<file path="src/rtl/mgt01_ireg_ctx_sequencer.sv">
// Purpose: interrupt context save/restore of x1..x(REG_COUNT-1) between the integer register file and data memory.
// Latency: save = (REG_COUNT-1) granted store cycles + 1 DONE cycle; restore = 2 cycles/register minimum + 1 DONE cycle.
// Backpressure: mem_gnt_i low stalls with address/data held; restore waits indefinitely for mem_rvalid_i.
//
// Ports:
//   clk_i, rst_n_i               clock, asynchronous active-low reset
//   save_req_i, restore_req_i    start requests, sampled only in IDLE (save wins when both are high)
//   base_addr_i                  save-area byte base, latched at start and word-aligned
//   busy_o, done_o               busy while not IDLE; one-cycle completion pulse
//   rf_raddr_o / rf_rdata_i      register-file read port (combinational read data)
//   rf_we_o, rf_waddr_o, rf_wdata_o  register-file write port
//   mem_req_o, mem_we_o, mem_addr_o, mem_wdata_o, mem_gnt_i, mem_rvalid_i, mem_rdata_i  data-memory port
module mgt01_ireg_ctx_sequencer #(
   parameter int DATA_WIDTH = 32,
   parameter int REG_COUNT  = 32
) (
   input  logic                         clk_i,
   input  logic                         rst_n_i,
   input  logic                         save_req_i,
   input  logic                         restore_req_i,
   input  logic [31:0]                  base_addr_i,
   output logic                         busy_o,
   output logic                         done_o,
   output logic [$clog2(REG_COUNT)-1:0] rf_raddr_o,
   input  logic [DATA_WIDTH-1:0]        rf_rdata_i,
   output logic                         rf_we_o,
   output logic [$clog2(REG_COUNT)-1:0] rf_waddr_o,
   output logic [DATA_WIDTH-1:0]        rf_wdata_o,
   output logic                         mem_req_o,
   output logic                         mem_we_o,
   output logic [31:0]                  mem_addr_o,
   output logic [DATA_WIDTH-1:0]        mem_wdata_o,
   input  logic                         mem_gnt_i,
   input  logic                         mem_rvalid_i,
   input  logic [DATA_WIDTH-1:0]        mem_rdata_i
);

   localparam int                IDX_W    = $clog2(REG_COUNT);
   localparam logic [IDX_W-1:0]  LAST_IDX = IDX_W'(REG_COUNT - 1);

   typedef enum logic [2:0] {
      S_IDLE,
      S_SAVE,
      S_RESTORE_REQ,
      S_RESTORE_WAIT,
      S_DONE
   } state_t;

   state_t            state_q;
   logic [IDX_W-1:0]  idx_q;
   // Address of the current register, advanced by 4 alongside idx_q so no
   // multiplier is needed; 32-bit overflow gives the required wrap-around.
   logic [31:0]       addr_q;

   always_ff @(posedge clk_i or negedge rst_n_i) begin
      if (!rst_n_i) begin
         state_q <= S_IDLE;
         idx_q   <= '0;
         addr_q  <= '0;
      end else begin
         case (state_q)
            S_IDLE: begin
               if (save_req_i || restore_req_i) begin
                  state_q <= save_req_i ? S_SAVE : S_RESTORE_REQ;
                  idx_q   <= IDX_W'(1);
                  addr_q  <= base_addr_i & 32'hFFFF_FFFC;
               end
            end
            S_SAVE: begin
               if (mem_gnt_i) begin
                  if (idx_q == LAST_IDX) begin
                     state_q <= S_DONE;
                  end else begin
                     idx_q  <= idx_q + IDX_W'(1);
                     addr_q <= addr_q + 32'd4;
                  end
               end
            end
            S_RESTORE_REQ: begin
               if (mem_gnt_i) begin
                  state_q <= S_RESTORE_WAIT;
               end
            end
            S_RESTORE_WAIT: begin
               if (mem_rvalid_i) begin
                  if (idx_q == LAST_IDX) begin
                     state_q <= S_DONE;
                  end else begin
                     state_q <= S_RESTORE_REQ;
                     idx_q   <= idx_q + IDX_W'(1);
                     addr_q  <= addr_q + 32'd4;
                  end
               end
            end
            S_DONE: begin
               state_q <= S_IDLE;
            end
            default: begin
               state_q <= S_IDLE;
            end
         endcase
      end
   end

   // Outputs decode directly from state so an asynchronous reset clears them
   // immediately. Store data and register writes are combinational pass-throughs
   // because the register-file read and the load return are same-cycle.
   logic save_st;
   logic rreq_st;
   logic wr_fire;

   assign save_st = (state_q == S_SAVE);
   assign rreq_st = (state_q == S_RESTORE_REQ);
   assign wr_fire = (state_q == S_RESTORE_WAIT) && mem_rvalid_i;

   assign busy_o      = (state_q != S_IDLE);
   assign done_o      = (state_q == S_DONE);
   assign mem_req_o   = save_st || rreq_st;
   assign mem_we_o    = save_st;
   assign mem_addr_o  = mem_req_o ? addr_q : '0;
   assign rf_raddr_o  = save_st ? idx_q : '0;
   assign mem_wdata_o = save_st ? rf_rdata_i : '0;
   assign rf_we_o     = wr_fire;
   assign rf_waddr_o  = wr_fire ? idx_q : '0;
   assign rf_wdata_o  = wr_fire ? mem_rdata_i : '0;

endmodule

</file>
<file path="config.mk">
export PLATFORM = asap7
export DESIGN_NAME = mgt01_ireg_ctx_sequencer
export DESIGN_NICKNAME = d
export VERILOG_FILES = /design/src/rtl/mgt01_ireg_ctx_sequencer.sv
export SDC_FILE = /design/constraint.sdc
export NUM_CORES = 1
export LEC_CHECK = 0
export ABC_CLOCK_PERIOD_IN_PS = 740
export BUFFER_PORTS_ARGS = -buffer_cell BUFx4_ASAP7_75t_R
export CAP_MARGIN = 20
export CELL_PAD_IN_SITES_DETAIL_PLACEMENT = 1
export CELL_PAD_IN_SITES_GLOBAL_PLACEMENT = 2
export CORE_MARGIN = 1
export CORE_UTILIZATION = 30
export CORNER = WC
export DETAILED_ROUTE_END_ITERATION = 8
export PLACE_DENSITY_LB_ADDON = 0.1
export RECOVER_POWER = 25
export SLEW_MARGIN = 20
export SYNTH_ARGS = -nofsm -noshare
export SYNTH_HDL_FRONTEND = slang
export SYNTH_SLANG_ARGS = --single-unit
</file>
<file path="constraint.sdc">
# times in ps, capacitances in fF
create_clock -name clk_i -period 740 [get_ports clk_i]
set_input_delay 148 -clock clk_i [delete_from_list [all_inputs] [get_ports clk_i]]
set_output_delay 148 -clock clk_i [all_outputs]
set_load 10 [all_outputs]
</file>
<file path="asap7_excerpts/config.mk">
# From asap7/config.mk (excerpt)
# The design's config.mk overrides what is set with ?=.
export DONT_USE_CELLS          = *x1p*_ASAP7* *xp*_ASAP7*
export DONT_USE_CELLS          += SDF* ICG*
export IO_PLACER_H             ?= M4
export IO_PLACER_V             ?= M5
export PLACE_DENSITY ?= 0.60
export MIN_ROUTING_LAYER       ?= M2
export MIN_CLK_ROUTING_LAYER   ?= M4
export MAX_ROUTING_LAYER       ?= M7
</file>
<file path="asap7_excerpts/tech.lef">
# From asap7/lef/asap7_tech_1x_201209.lef (excerpt)
LAYER M1
  TYPE ROUTING ;
  DIRECTION VERTICAL ;
  PITCH 0.036 ;
  WIDTH 0.018 ;
END M1
LAYER M2
  TYPE ROUTING ;
  DIRECTION HORIZONTAL ;
  WIDTH 0.018 ;
  PITCH 0.045 0.036 ;
END M2
LAYER M3
  TYPE ROUTING ;
  DIRECTION VERTICAL ;
  PITCH 0.036 ;
  WIDTH 0.018 ;
END M3
LAYER M4
  TYPE ROUTING ;
  DIRECTION HORIZONTAL ;
  PITCH 0.048 ;
  WIDTH 0.024 ;
END M4
LAYER M5
  TYPE ROUTING ;
  DIRECTION VERTICAL ;
  PITCH 0.048 ;
  WIDTH 0.024 ;
END M5
LAYER M6
  TYPE ROUTING ;
  DIRECTION HORIZONTAL ;
  PITCH 0.064 ;
  WIDTH 0.032 ;
END M6
LAYER M7
  TYPE ROUTING ;
  DIRECTION VERTICAL ;
  PITCH 0.064 ;
  WIDTH 0.032 ;
  TYPE ROUTING ;
  DIRECTION VERTICAL ;
END M7
# From asap7/lef/asap7sc7p5t_28_R_1x_220121a.lef (excerpt)
SITE asap7sc7p5t
  CLASS CORE ;
  SIZE 0.054 BY 0.270 ;
END asap7sc7p5t
</file>
<file path="asap7_excerpts/setRC.tcl">
# From asap7/setRC.tcl (excerpt)
# kohm/um and fF/um, for estimates until the routed wires are extracted.
set_layer_rc -layer M2 -resistance 4.62311E-02 -capacitance 1.84542E-01
set_layer_rc -layer M3 -resistance 3.63251E-02 -capacitance 1.53955E-01
set_layer_rc -layer M4 -resistance 2.03083E-02 -capacitance 1.89434E-01
set_layer_rc -layer M5 -resistance 1.93005E-02 -capacitance 1.71593E-01
set_layer_rc -layer M6 -resistance 1.18619E-02 -capacitance 1.76146E-01
set_layer_rc -layer M7 -resistance 1.25311E-02 -capacitance 1.47030E-01
set_wire_rc -signal -resistance 3.23151E-02 -capacitance 1.73323E-01
set_wire_rc -clock -resistance 5.13971E-02 -capacitance 1.44549E-01
</file>
<file path="asap7_excerpts/cells.lib">
/* Excerpt of the cell library that the flow read, with its values unchanged. Cells: for some kinds
   of gate, the type with the most instances after synthesis of run 1. Some cells of the worst setup
   path after layout of run 1 are included. Some of that path's arcs have their delay table, in
   full. All files have the units and conditions of the first. Everything else is left out. */
/* asap7/lib/NLDM/asap7sc7p5t_INVBUF_RVT_SS_nldm_220122.lib.gz */
library (asap7sc7p5t_INVBUF_RVT_SS_nldm_211120) {
  delay_model : table_lookup;
  capacitive_load_unit (1,ff);
  leakage_power_unit : "1pW";
  time_unit : "1ps";
  voltage_unit : "1V";
  input_threshold_pct_fall : 50;
  input_threshold_pct_rise : 50;
  nom_temperature : 100;
  nom_voltage : 0.63;
  output_threshold_pct_fall : 50;
  output_threshold_pct_rise : 50;
  slew_lower_threshold_pct_fall : 10;
  slew_lower_threshold_pct_rise : 10;
  slew_upper_threshold_pct_fall : 90;
  slew_upper_threshold_pct_rise : 90;
  operating_conditions (PVT_0P63V_100C) {
    process : 1;
    temperature : 100;
    voltage : 0.63;
  }
  cell (BUFx2_ASAP7_75t_R) {
    area : 0.0729;
    leakage_power () {
      value : 1885.9;
    }
    pin (Y) {
      direction : output;
      function : "A";
      max_capacitance : 92.16;
    }
    pin (A) {
      direction : input;
      capacitance : 0.5065;
    }
  }
}
/* asap7/lib/NLDM/asap7sc7p5t_SEQ_RVT_SS_nldm_220123.lib */
library (asap7sc7p5t_SEQ_RVT_SS_nldm_220123) {
  lu_table_template (delay_template_7x7) {
    variable_1 : input_net_transition;
    variable_2 : total_output_net_capacitance;
  }
  cell (DFFASRHQNx1_ASAP7_75t_R) {
    area : 0.37908;
    pin (QN) {
      direction : output;
      function : "IQN";
      max_capacitance : 46.08;
      timing () {
        related_pin : "CLK";
        timing_sense : non_unate;
        timing_type : rising_edge;
        cell_fall (delay_template_7x7) {
          index_1 ("5, 10, 20, 40, 80, 160, 320");
          index_2 ("0.72, 1.44, 2.88, 5.76, 11.52, 23.04, 46.08");
          values ( \
            "80.3453, 89.6984, 103.894, 124.444, 157.11, 215.258, 327.35", \
            "82.1774, 91.5516, 105.75, 126.286, 158.988, 217.08, 329.112", \
            "85.879, 95.2297, 109.433, 129.978, 162.66, 220.817, 332.963", \
            "92.7843, 102.134, 116.347, 136.878, 169.595, 227.733, 339.94", \
            "103.8, 113.186, 127.4, 147.952, 180.674, 238.76, 350.848", \
            "119.48, 128.851, 143.06, 163.615, 196.357, 254.443, 366.515", \
            "141.763, 151.05, 165.217, 185.76, 218.484, 276.574, 388.898" \
          );
        }
      }
    }
    pin (CLK) {
      direction : input;
      capacitance : 0.433982;
    }
    pin (D) {
      direction : input;
      capacitance : 0.527811;
    }
    pin (RESETN) {
      direction : input;
      capacitance : 0.704025;
    }
    pin (SETN) {
      direction : input;
      capacitance : 1.02641;
    }
    ff (IQN,IQNN) {
      clear : "!SETN";
      clocked_on : "CLK";
      next_state : "!D";
      preset : "!RESETN";
    }
  }
}
/* asap7/lib/NLDM/asap7sc7p5t_SIMPLE_RVT_SS_nldm_211120.lib.gz */
library (asap7sc7p5t_SIMPLE_RVT_SS_nldm_211120) {
  lu_table_template (delay_template_7x7_x1) {
    variable_1 : input_net_transition;
    variable_2 : total_output_net_capacitance;
  }
  cell (AND3x1_ASAP7_75t_R) {
    area : 0.08748;
    leakage_power () {
      value : 1507.8;
    }
    pin (Y) {
      direction : output;
      function : "(A * B * C)";
      max_capacitance : 46.08;
    }
    pin (A) {
      direction : input;
      capacitance : 0.548668;
    }
    pin (B) {
      direction : input;
      capacitance : 0.511133;
    }
    pin (C) {
      direction : input;
      capacitance : 0.510343;
    }
  }
  cell (NAND2x1_ASAP7_75t_R) {
    area : 0.08748;
    pin (Y) {
      direction : output;
      function : "(!A) + (!B)";
      max_capacitance : 46.08;
      timing () {
        related_pin : "A";
        timing_sense : negative_unate;
        timing_type : combinational;
        cell_fall (delay_template_7x7_x1) {
          index_1 ("5, 10, 20, 40, 80, 160, 320");
          index_2 ("0.72, 1.44, 2.88, 5.76, 11.52, 23.04, 46.08");
          values ( \
            "10.402, 13.6025, 19.934, 32.554, 57.7606, 108.158, 208.919", \
            "12.0322, 15.2586, 21.6163, 34.2424, 59.4611, 109.865, 210.637", \
            "14.6827, 18.1063, 24.5065, 37.1576, 62.3612, 112.783, 213.525", \
            "18.3263, 22.4295, 29.7093, 42.6, 67.7948, 118.3, 218.948", \
            "23.3257, 28.7459, 37.6811, 52.6073, 78.271, 128.941, 229.611", \
            "28.8695, 36.6375, 48.7152, 67.6634, 98.083, 150.588, 250.867", \
            "33.6787, 45.0014, 62.3365, 88.6727, 127.749, 188.975, 294.827" \
          );
        }
      }
    }
    pin (A) {
      direction : input;
      capacitance : 0.924899;
    }
    pin (B) {
      direction : input;
      capacitance : 0.924444;
    }
  }
  cell (NOR2x1_ASAP7_75t_R) {
    area : 0.08748;
    leakage_power () {
      value : 1352.53;
    }
    pin (Y) {
      direction : output;
      function : "(!A * !B)";
      max_capacitance : 46.08;
    }
    pin (A) {
      direction : input;
      capacitance : 0.940205;
    }
    pin (B) {
      direction : input;
      capacitance : 0.955654;
    }
  }
}
</file>
-- Word-level counts from Yosys, hierarchy flattened
Cells that the tools add are included.
Widths: inputs -> output; s select.
- bits in registers: 40
- latch bits: 0
- memory bits (writable): 0
- memory bits (read-only): 0
- output and inout bits: 111
- logic and storage cells: 46
- memories kept: 0
- add/subtract/negate cells: 2
- multipliers: 0
- divide/modulo/power cells: 0
- $lt $le $gt $ge: 0
- equal/unequal tests: 10
- shift operators: 0
- mux-type cells: 23
- bitwise operators: 0
- reductions and logical operators: 8
- operator list (operator ; count):
    $mux 32 ; 7
    $pmux 32 s3 ; 1
    $add 32x3->32 const B ; 1
    $mux 5 ; 6
    $mux 3 ; 6
    $pmux 5 s3 ; 1
    $pmux 3 s4 ; 1
    $ne 2x2->1 const B ; 4
    $eq 3x2->1 const B ; 2
    $reduce_bool 3->1 ; 2
    $add 5x1->5 const B ; 1
    $eq 5x5->1 const B ; 1
    $reduce_and 5->1 ; 1
    $reduce_and 4->1 ; 1
    $eq 3x1->1 const B ; 1
    $eq 3x3->1 const B ; 1
    $logic_not 3->1 ; 1
    $logic_or 1x1->1 ; 2
    $mux 2 ; 1
    $ne 2x1->1 const B ; 1
    $logic_and 1x1->1 ; 1

-- Longest topological paths before layout
Gate-level depths: netlist of run 1.
- word-level depth: 4
- gate-level depth with buffers: 8
- depth with buffers taken out: 5

-- Least setup slack after synthesis of run 1
Ideal clock, no wire load.
- kind: reg2out
- start: reg state_q[0]
- end: out rf_wdata_o[22]
- arrival time: 459.3 ps
- slack: 132.7 ps
- stages on the path, launching flop included: 8
- path buffers: 2
- cell sequence: DFFASRHQNx1 BUFx3 INVx1 NAND2x1 OR3x1 INVx1 BUFx2 AND2x2
- cells in the longest elaborated chain, start to end: 3
- RTL lines (what ; RTL line ; source):
    from (decl) ; 49 ; state_t state_q;
    from (signal assigned) ; 64 ; state_q <= save_req_i ? S_SAVE : S_RESTORE_REQ;
    $eq 3x2->1 ; 114 ; assign wr_fire = (state_q == S_RESTORE_WAIT) && mem_rvalid_i;
    $logic_and 1x1->1 ; 114 ;
    via rf_we_o ; 26 ; output logic rf_we_o,
    $mux 32 ; 125 ; assign rf_wdata_o = wr_fire ? mem_rdata_i : '0;
    to (decl) ; 28 ; output logic [DATA_WIDTH-1:0] rf_wdata_o,
The timed path passes the listed nets, and every way through them passes these cells.

-- Final worst setup path of run 1
- start: reg state_q[0]
- end: out rf_wdata_o[26]
- cells in the longest elaborated chain, start to end: 3
- RTL lines (what ; RTL line):
    $eq 3x2->1 ; 114
    $logic_and 1x1->1 ; 114
    $mux 32 ; 125
No other way between the ends.

-- Use of the excerpt's cells after synthesis of run 1
- instances and area (cell ; count ; area (um^2)):
    AND3x1 ; 63 ; 5.511
    BUFx2 ; 48 ; 3.499
    NOR2x1 ; 39 ; 3.412
    DFFASRHQNx1 ; 38 ; 14.405
    NAND2x1 ; 7 ; 0.612
    types not in the excerpt (32) ; 258 ; 27.104
    total ; 453 ; 54.544

-- Worst setup path after layout of run 1, arc by arc
Extracted parasitics: loads include the wires, and delays are computed at the effective capacitance, not at the whole load.
- kind: reg2out
- clock arrival at the launching flip-flop: 80.8 ps
- arcs (cell ; arc ; edge in and out ; input wire delay (ps) ; slew at the input (ps) ; output load (fF) ; arc delay (ps) ; arrival at the output (ps)):
    DFFASRHQNx1 ; CLK to QN ; rise to fall ; 0.0 ; 34.4 ; 1.13 ; 96.2 ; 177.0
    INVx1 ; A to Y ; fall to rise ; 0.0 ; 40.1 ; 1.55 ; 27.6 ; 204.6
    NAND2x1 ; A to Y ; rise to fall ; 0.1 ; 32.6 ; 1.43 ; 20.8 ; 225.5
    OR3x1 ; C to Y ; fall to fall ; 0.1 ; 27.6 ; 3.95 ; 67.6 ; 293.2
    INVx1 ; A to Y ; fall to rise ; 0.4 ; 53.8 ; 1.65 ; 31.6 ; 325.3
    BUFx2 ; A to Y ; rise to rise ; 0.1 ; 37.9 ; 19.30 ; 92.5 ; 417.8
    AND2x2 ; B to Y ; rise to rise ; 5.5 ; 151.6 ; 0.78 ; 56.9 ; 480.3
    BUFx4 ; A to Y ; rise to rise ; 0.1 ; 19.2 ; 10.23 ; 52.0 ; 532.3
- arrival time: 533.4 ps
- data required time: 592.0 ps
- slack: 58.6 ps

==> metrics.yaml, run 1 <==
logic_synthesis:
  synth_flop_cell: "DFFASRHQNx1"
  yosys-top-cells-count: "63 x AND3x1, 48 x BUFx2, 39 x AND2x2, 39 x NOR2x1, 38 x DFFASRHQNx1"
  netlist_instances: 453
  ys_types: 37
  yosysMostFrequentCell: "AND3x1"
  synth_area_per_cell_um2: 0.120
  syn_area_um2: 54.5
  synthArstFlopShare_pct: 100
  yosys.area.top_type: "DFFASRHQNx1"
  yosysSeqAreaShare_pct: 26.4
  yosys.area.top_type_share_pct: 26.4
  ys_seq_elements: 38
  synth_top_cells_by_area: "DFFASRHQNx1 26%, AND3x1 10%, BUFx2 6.4%"
  ys_warn_count: 1
clocking:
  cts_setup_buffers: 0
  cts_tree: "built"
  clock_latency_ps: 83
  clockBufferDepth: 2
  htree_levels: 2
  cts-buffers-inserted: 5
  cts_resized: 0
  cts.sinks: 38
  cts_hold_buf: 0
  clk_pin_slew_ps: 34
  cts-root-buf: "BUFx4"
cells_and_area:
  drive_gt1_share_pct: 49.3
  nets: 765
  diodes: 0
  num-fill-cells: 1198
  area_delta_synth_final_pct: 42.3
grt:
  grt_overflow: 0
  grt_pass1_wl_um: 2860
  grt.total_usage_pct: 9.18
  first_global_vias: 5203
  grt_max_degree: 47
route:
  drc: 0
  wl_m3_um: 889
  wl_m4_um: 165
  m2_length_um: 678
  drt-pass1-iter-count: 4
  via_per_inst: 6.97
  drtIter0Drc: 88
  ant_nets: 0
  vias: 5305
  wl_per_cell_um: 2.44
  wirelength_um: 1860
floorplanning:
  core_um2: 178
  ios: 213
  dieWidth_um: 15.5
  rows: 49
  die-area_um2: 240
  die_y_um: 15.5
  initial_core_util_pct: 30.7
min_path:
  hold_depth: 1
  hp-class: "reg2reg"
critical_path:
  worstSetupPathType: "reg2out"
  cp.arrival_ps: 533
  required_ps: 592
  ff2ff_path_depth: 7
  crit_cells: 7
  crit_path_start_kind: "flip-flop"
  r2r_slack_ps: 112
  crit_top_cell: "INVx1"
  crit_chain: "INVx1 > NAND2x1 > OR3x1 > INVx1 > BUFx2 > AND2x2 > BUFx4"
  cp_slowest_cell: "DFFASRHQNx1"
  path_max_fanout: 33
  cp-end-kind: "output pin"
  crit_family: "buffers and inverters"
  slowest_delay_ps: 96
  cp_num_buf_inv: 4
sta:
  period_needed_ps: 681
  finalMaxSlewViolations: 0
  rsz0062_at_grt: "false"
  fin_crit_sh_pct: 92.1
  skew_ps: 6.11
  fin_ws_ps: 58.6
  setup_viol: 0
  slew_headroom_pct: 14.6
  worst_pin_slew_ps: 273
  max_freq_mhz: 1470
  holdWs_ps: 97.9
  final.setup.tns_ps: 0
  finalHoldViolCount: 0
placement:
  port_buffers: 208
  hpwl_um: 1410
  gp_routability_congestion: 0.546
  post-place-ws_ps: 95.8
status:
  outcome: "completed"
pwr:
  power_density_mw_per_mm2: 7150
  vdd_drop_max_mv: 1.71
  leakagePower_nw: 1060
run:
  drv_cap: 0
placed cells by master, fill, tap and decap left out, types with 3 or more instances in the layout:
master / n
AND2x2: 39
AND3x1: 63
AND4x1: 7
AND5x1: 3
AO21x1: 11
AO32x1: 3
AOI211x1: 8
AOI21x1: 11
AOI22x1: 7
BUFx2: 16
BUFx4: 209
DFFASRHQNx1: 38
INVx1: 31
NAND2x1: 7
NAND3x1: 3
NOR2x1: 39
NOR3x1: 4
OA211x2: 24
OA21x2: 11
OA22x2: 10
OAI21x1: 8
OAI22x1: 17
OR2x2: 6
OR3x1: 19
OR4x1: 11
OR4x2: 3
OR5x1: 4
TIEHIx1: 38
metrics by stage:
stage	total power, mW	instance area [um^2]	utilization, %	instances
final	0.555	77.6	43.6	761
after global routing	0.575	77.6	43.6	761
after CTS	0.558	77.8	43.7	761
after detailed placement	0.522	76.8	43.2	754
after global placement	0.520	76.8	43.2	754
after floorplan	0.444	56.2	-	491
logic make-up (layout without fill, tap and decap cells):
family | Yosys count | after routing | synth area share, %
compound gates | 113 | 113 | 26.4
simple gates | 211 | 211 | 36.0
other cells | 2 | 40 | 0.160
buf+inv | 88 | 260 | 10.8
xor+xnor | 1 | 1 | 0.294
flops | 38 | 38 | 26.4
where the power goes:
part | switching [mW] | internal [mW] | total (mW)
logic | 0.253 | 0.150 | 0.404
registers | 0.0367 | 0.0795 | 0.116
clock network | 0.0168 | 0.0184 | 0.0353
total | 0.306 | 0.248 | 0.555
cell type report:
| class | instances | area, um^2 | share of cell area, % |
|---|---|---|---|
| Multi-Input combinational cell | 325 | 34.2 | 44.0 |
| Timing Repair Buffer | 222 | 22.2 | 28.5 |
| Sequential cell | 38 | 14.4 | 18.6 |
| Tap cell | 98 | 2.86 | 3.68 |
| Tie cell | 40 | 1.75 | 2.25 |
| Inverter | 31 | 1.36 | 1.75 |
| Clock buffer | 7 | 0.919 | 1.18 |
final timing paths:
path	startpoint	end
min in group asynchronous	rst_n_i	addr_q[6]$_DFFE_PN0P_
worst min register to register	idx_q[4]$_DFFE_PN0P_	idx_q[4]$_DFFE_PN0P_
max in group asynchronous	rst_n_i	addr_q[24]$_DFFE_PN0P_
worst min-delay path	idx_q[4]$_DFFE_PN0P_	idx_q[4]$_DFFE_PN0P_
worst max register to register	state_q[0]$_DFFE_PN0P_	addr_q[24]$_DFFE_PN0P_
worst max-delay path	state_q[0]$_DFFE_PN0P_	rf_wdata_o[26]
layer usage:
| metal | up-vias | share of wire (%) | track usage [%] |
|---|---|---|---|
| M7 | - | 0 | 0 |
| M6 | 0 | 0 | 0 |
| M5 | 0 | 6.5 | 3.51 |
| M4 | 136 | 8.9 | 2.58 |
| M3 | 365 | 48 | 18.5 |
| M2 | 2812 | 37 | 20.2 |
| M1 | 1992 | - | - |
sequential cells by signal (all words and copies together), names as in the netlist:
signal,cells
idx_q,5
addr_q,30
state_q,3
Note: power is estimated with default switching activity, not from simulation.
==> run 2: changes to the inputs <==
--- a/config.mk
+++ b/config.mk
@@ -16,6 +16,7 @@
 export DETAILED_ROUTE_END_ITERATION = 8
 export PLACE_DENSITY_LB_ADDON = 0.1
 export RECOVER_POWER = 25
+export REMOVE_ABC_BUFFERS = 1
 export SLEW_MARGIN = 20
 export SYNTH_ARGS = -nofsm -noshare
 export SYNTH_HDL_FRONTEND = slang
==> run 2 against run 1 <==
  * Die area unchanged
  * Hold slack improved by 1.1 ps
  * Largest power group unchanged
  * Combinational power about the same
  * Register-to-register slack improved by 4 ps
  * Core utilization about the same
==> metrics.yaml, run 2 (synthesized netlist as in run 1, its figures left out) <==
sta:
  fin_crit_sh_pct: 94.4
  fin_ws_ps: 41.3
  slew_headroom_pct: 13.9
  max_freq_mhz: 1430
  skew_ps: 5.09
  period_needed_ps: 699
  finalMaxSlewViolations: 0
  finalHoldViolCount: 0
  setup_viol: 0
  rsz0062_at_grt: "false"
  final.setup.tns_ps: 0
  holdWs_ps: 99.1
  worst_pin_slew_ps: 276
grt:
  grt.m3_usage_pct: 18.5
  grtUsagem2_pct: 18.2
  first_global_vias: 5406
  use_m4_pct: 7.05
  grt_overflow: 0
  grt_max_degree: 47
  grt_pass1_wl_um: 2940
  grt.total_usage_pct: 9.52
  top_usage_layer: "M3"
cells_and_area:
  nets: 768
  diodes: 0
  finish.utilization_pct: 43.7
  multi_input_area_um2: 34.1
  mostFrequentLayoutCells: "212 x BUFx4, 63 x AND3x1, 39 x AND2x2, 39 x NOR2x1"
  largest_reg_flops: 30
  reg_top3: "addr_q (30), idx_q (5), state_q (3)"
  finalNonFillerCells: 764
  stdcell_area_um2: 77.7
  num-fill-cells: 1214
  final_common_cell: "BUFx4"
  top_register: "addr_q"
  final-seq-area_um2: 14.4
  drive_gt1_share_pct: 49.2
  area_delta_synth_final_pct: 42.4
status:
  outcome: "completed"
route:
  vias: 5425
  wl_per_cell_um: 2.50
  drt-pass1-iter-count: 4
  wirelength_um: 1910
  drtIter0Drc: 85
  ant_nets: 0
  drc: 0
  via_per_inst: 7.10
clocking:
  clock_latency_ps: 82
  clk_pin_slew_ps: 35
  cts.sinks: 38
  cts_tree: "built"
  htree_levels: 2
  cts_hold_buf: 0
  cts-root-buf: "BUFx4"
  clockBufferDepth: 2
  cts-buffers-inserted: 5
placement:
  place_area_um2: 76.8
  port_buffers: 208
  gp_routability_congestion: 0.598
  dp.cells: 753
  post-place-ws_ps: 67.4
  hpwl_um: 1470
critical_path:
  worstSetupPathType: "reg2out"
  path_max_fanout: 16
  cp-end-kind: "output pin"
  crit_path_start_kind: "flip-flop"
  cp.arrival_ps: 551
  required_ps: 592
floorplanning:
  die_y_um: 15.5
  dieWidth_um: 15.5
  rows: 49
  core_um2: 178
  initial_core_util_pct: 30.7
  ios: 213
  die-area_um2: 240
pwr:
  vdd_drop_max_mv: 1.59
  leakagePower_nw: 1060
  finalPower_mw: 0.552
  power_density_mw_per_mm2: 7110
min_path:
  hp-class: "reg2reg"
run:
  drv_cap: 0
[run 2: timing repair]
item	CTS	global route
pin swaps	0	0
gates resized for setup	1	0
setup buffers	0	4
endpoints found under the setup margin	35	34
hold endpoints to repair	0	0
[run 2: per-layer routing]
| layer | routed length [um] | part of all wire, % |
|---|---|---|
| M5 | 89 | 4.7 |
| M4 | 309 | 16 |
| M3 | 862 | 45 |
| M7 | 0 | 0 |
| M6 | 0 | 0 |
| M2 | 645 | 34 |
[run 2: worst paths after layout]
path / startpoint / to / slack, ps / depth (start not counted)
min in group asynchronous: rst_n_i / addr_q[10]$_DFFE_PN0P_ / 119 / 1
max in group asynchronous: rst_n_i / addr_q[30]$_DFFE_PN0P_ / 563 / 1
setup / recovery: state_q[0]$_DFFE_PN0P_ / mem_addr_o[17] / 41 / 6
hold / removal: addr_q[14]$_DFFE_PN0P_ / addr_q[14]$_DFFE_PN0P_ / 99 / 1
setup reg to reg: state_q[0]$_DFFE_PN0P_ / addr_q[24]$_DFFE_PN0P_ / 116 / 6
hold reg to reg: addr_q[14]$_DFFE_PN0P_ / addr_q[14]$_DFFE_PN0P_ / 99 / 1
[run 2: worst max-delay path, stage by stage (launching register included)]
cell and delay, ps:
DFFASRHQNx1 107, BUFx3 45, XOR2x2 73, NAND2x1 67
BUFx5 81, NOR2x1 25, BUFx4 63
[run 2: cell type report]
cell class / count / area share, %
Multi-Input combinational cell: 325 / 43.9
Tap cell: 98 / 3.68
Sequential cell: 38 / 18.5
Clock buffer: 7 / 0.845
Tie cell: 40 / 2.25
Timing Repair Buffer: 225 / 29.0
Inverter: 31 / 1.75
[run 2: report_power, final]
| group | internal [mW] | switching (mW) |
|---|---|---|
| Clock | 0.0116 | 0.0165 |
| Sequential | 0.0795 | 0.0374 |
| Combinational | 0.153 | 0.253 |
| Total | 0.244 | 0.307 |
==> run 3: changes to the inputs <==
--- a/config.mk
+++ b/config.mk
@@ -10,10 +10,11 @@
 export CAP_MARGIN = 20
 export CELL_PAD_IN_SITES_DETAIL_PLACEMENT = 1
 export CELL_PAD_IN_SITES_GLOBAL_PLACEMENT = 2
-export CORE_MARGIN = 1
+export CORE_MARGIN = 2.5
 export CORE_UTILIZATION = 30
 export CORNER = WC
 export DETAILED_ROUTE_END_ITERATION = 8
+export MAX_ROUTING_LAYER = M5
 export PLACE_DENSITY_LB_ADDON = 0.1
 export RECOVER_POWER = 25
 export REMOVE_ABC_BUFFERS = 1
==> run 3 against run 2 <==
  * Die area up 43%
  * Non-clock buffer count is 1 lower
  * Worst setup slack improved by 4.9 ps
  * Flip-flop and latch count stayed put
  * Hold slack hardly changed
  * Sequential share of layout area about the same
  * Combinational power about the same
  * Register-to-register slack lost 19 ps
  * Critical endpoint is now mem_addr_o[30]
  * Largest cell class unchanged
==> metrics.yaml, run 3 (synthesized netlist as in run 1, its figures left out) <==
floorplanning:
  die-area_um2: 342
  die_y_um: 18.5
  initial_core_util_pct: 30.8
  ios: 213
  core_um2: 177
  rows: 49
  dieWidth_um: 18.5
run:
  drv_cap: 0
cells_and_area:
  nets: 767
  diodes: 0
  final_common_cell: "BUFx4"
  area_delta_synth_final_pct: 42.0
  largest_reg_flops: 30
  drive_gt1_share_pct: 49.5
  multi_input_area_um2: 34.2
  num-fill-cells: 1230
  mostFrequentLayoutCells: "206 x BUFx4, 63 x AND3x1, 39 x AND2x2, 39 x NOR2x1"
  final-seq-area_um2: 14.4
  reg_top3: "addr_q (30), idx_q (5), state_q (3)"
  top_register: "addr_q"
sta:
  finalHoldViolCount: 0
  setup_viol: 0
  fin_crit_sh_pct: 93.8
  worst_pin_slew_ps: 291
  fin_ws_ps: 46.2
  max_freq_mhz: 1440
  period_needed_ps: 694
  rsz0062_at_grt: "false"
  holdWs_ps: 99.1
  skew_ps: 5.89
  slew_headroom_pct: 8.95
  finalMaxSlewViolations: 0
critical_path:
  worstSetupPathType: "reg2out"
  crit_path_start_kind: "flip-flop"
  cp.arrival_ps: 546
  reg2reg_from: "state_q[1]$_DFFE_PN0P_"
  cp-end-kind: "output pin"
  cp-startpoint: "state_q[0]$_DFFE_PN0P_"
  path_max_fanout: 16
  required_ps: 592
min_path:
  hp-class: "reg2reg"
  min-delay-start: "idx_q[4]$_DFFE_PN0P_"
route:
  drtIter0Drc: 149
  wirelength_um: 2210
  ant_nets: 0
  drt-pass1-iter-count: 4
  drc: 0
  via_per_inst: 6.98
  vias: 5325
  wl_per_cell_um: 2.89
placement:
  post-place-ws_ps: 43.5
  gp_routability_congestion: 0.606
  hpwl_um: 1780
  port_buffers: 208
clocking:
  clockBufferDepth: 2
  htree_levels: 2
  cts.sinks: 38
  cts-root-buf: "BUFx4"
  cts_hold_buf: 0
  cts-buffers-inserted: 5
  cts_tree: "built"
  clock_latency_ps: 82
  clk_pin_slew_ps: 35
pwr:
  leakagePower_nw: 1050
  finalPower_mw: 0.548
  power_density_mw_per_mm2: 7070
  vdd_drop_max_mv: 1.43
grt:
  grt_overflow: 0
  grt_max_degree: 47
  first_global_vias: 5229
  grt_pass1_wl_um: 3210
  grt.total_usage_pct: 9.82
status:
  outcome: "completed"
[run 3: cell count changes in the layout (fill, tap and decap cells not counted), sizes merged]
cell and delta:
BUF -1
[run 3: critical path, stage by stage (launching register included)]
cell and delay, ps:
DFFASRHQNx1 99, BUFx3 43, XOR2x2 73, NAND2x1 65
BUFx3 79, NOR2x1 32, BUFx4 61
[run 3: what timing repair did]
action | in CTS | in global routing
pin swaps | 0 | 0
setup buffers | 0 | 3
setup endpoints to repair | 35 | 51
resized for setup | 2 | 0
[run 3: where the power goes]
group	switching [mW]	internal, mW	leakage, nW
logic	0.254	0.149	951
clock network	0.0159	0.0116	10.1
registers	0.0367	0.0795	91.5
[run 3: worst paths after layout]
kind                                           to  slack, ps  depth (start not counted)
hold / removal               idx_q[4]$_DFFE_PN0P_         99                          1
hold reg to reg              idx_q[4]$_DFFE_PN0P_         99                          1
min in group asynchronous  addr_q[25]$_DFFE_PN0P_        116                          1
setup / recovery                   mem_addr_o[30]         46                          6
setup reg to reg            addr_q[4]$_DFFE_PN0P_         96                          7
max in group asynchronous  state_q[0]$_DFFE_PN0P_        552                          1
[run 3: final cells by class]
type	count	area share (%)
multi-input cells	325	44.1
repair buffers	224	28.7
flip-flops and latches	38	18.6
well taps	98	3.69
tie cells	40	2.26
inverters	31	1.75
clock buffers	7	0.847
[run 3: layer usage]
metal	global-route usage [%]	share of wire, %	up-vias	wire, um
M1	-	-	1996	-
M2	13.5	32	2873	710
M3	13.4	42	377	922
M4	8.05	21	79	465
M5	2.52	4.9	0	108
M6	-	0	0	0
M7	-	0	-	0
[run 3: through the flow]
| step | utilization (%) | setup TNS (ps) | cell area, um^2 | std cells |
|---|---|---|---|---|
| global route | 43.7 | 0 | 77.5 | 763 |
| CTS | 43.7 | 0 | 77.4 | 760 |
| floorplan | - | -7533 | 51.7 | 434 |
| finish | 43.7 | 0 | 77.5 | 763 |
| global placement | 43.3 | 0 | 76.8 | 753 |
| detailed placement | 43.3 | 0 | 76.8 | 753 |
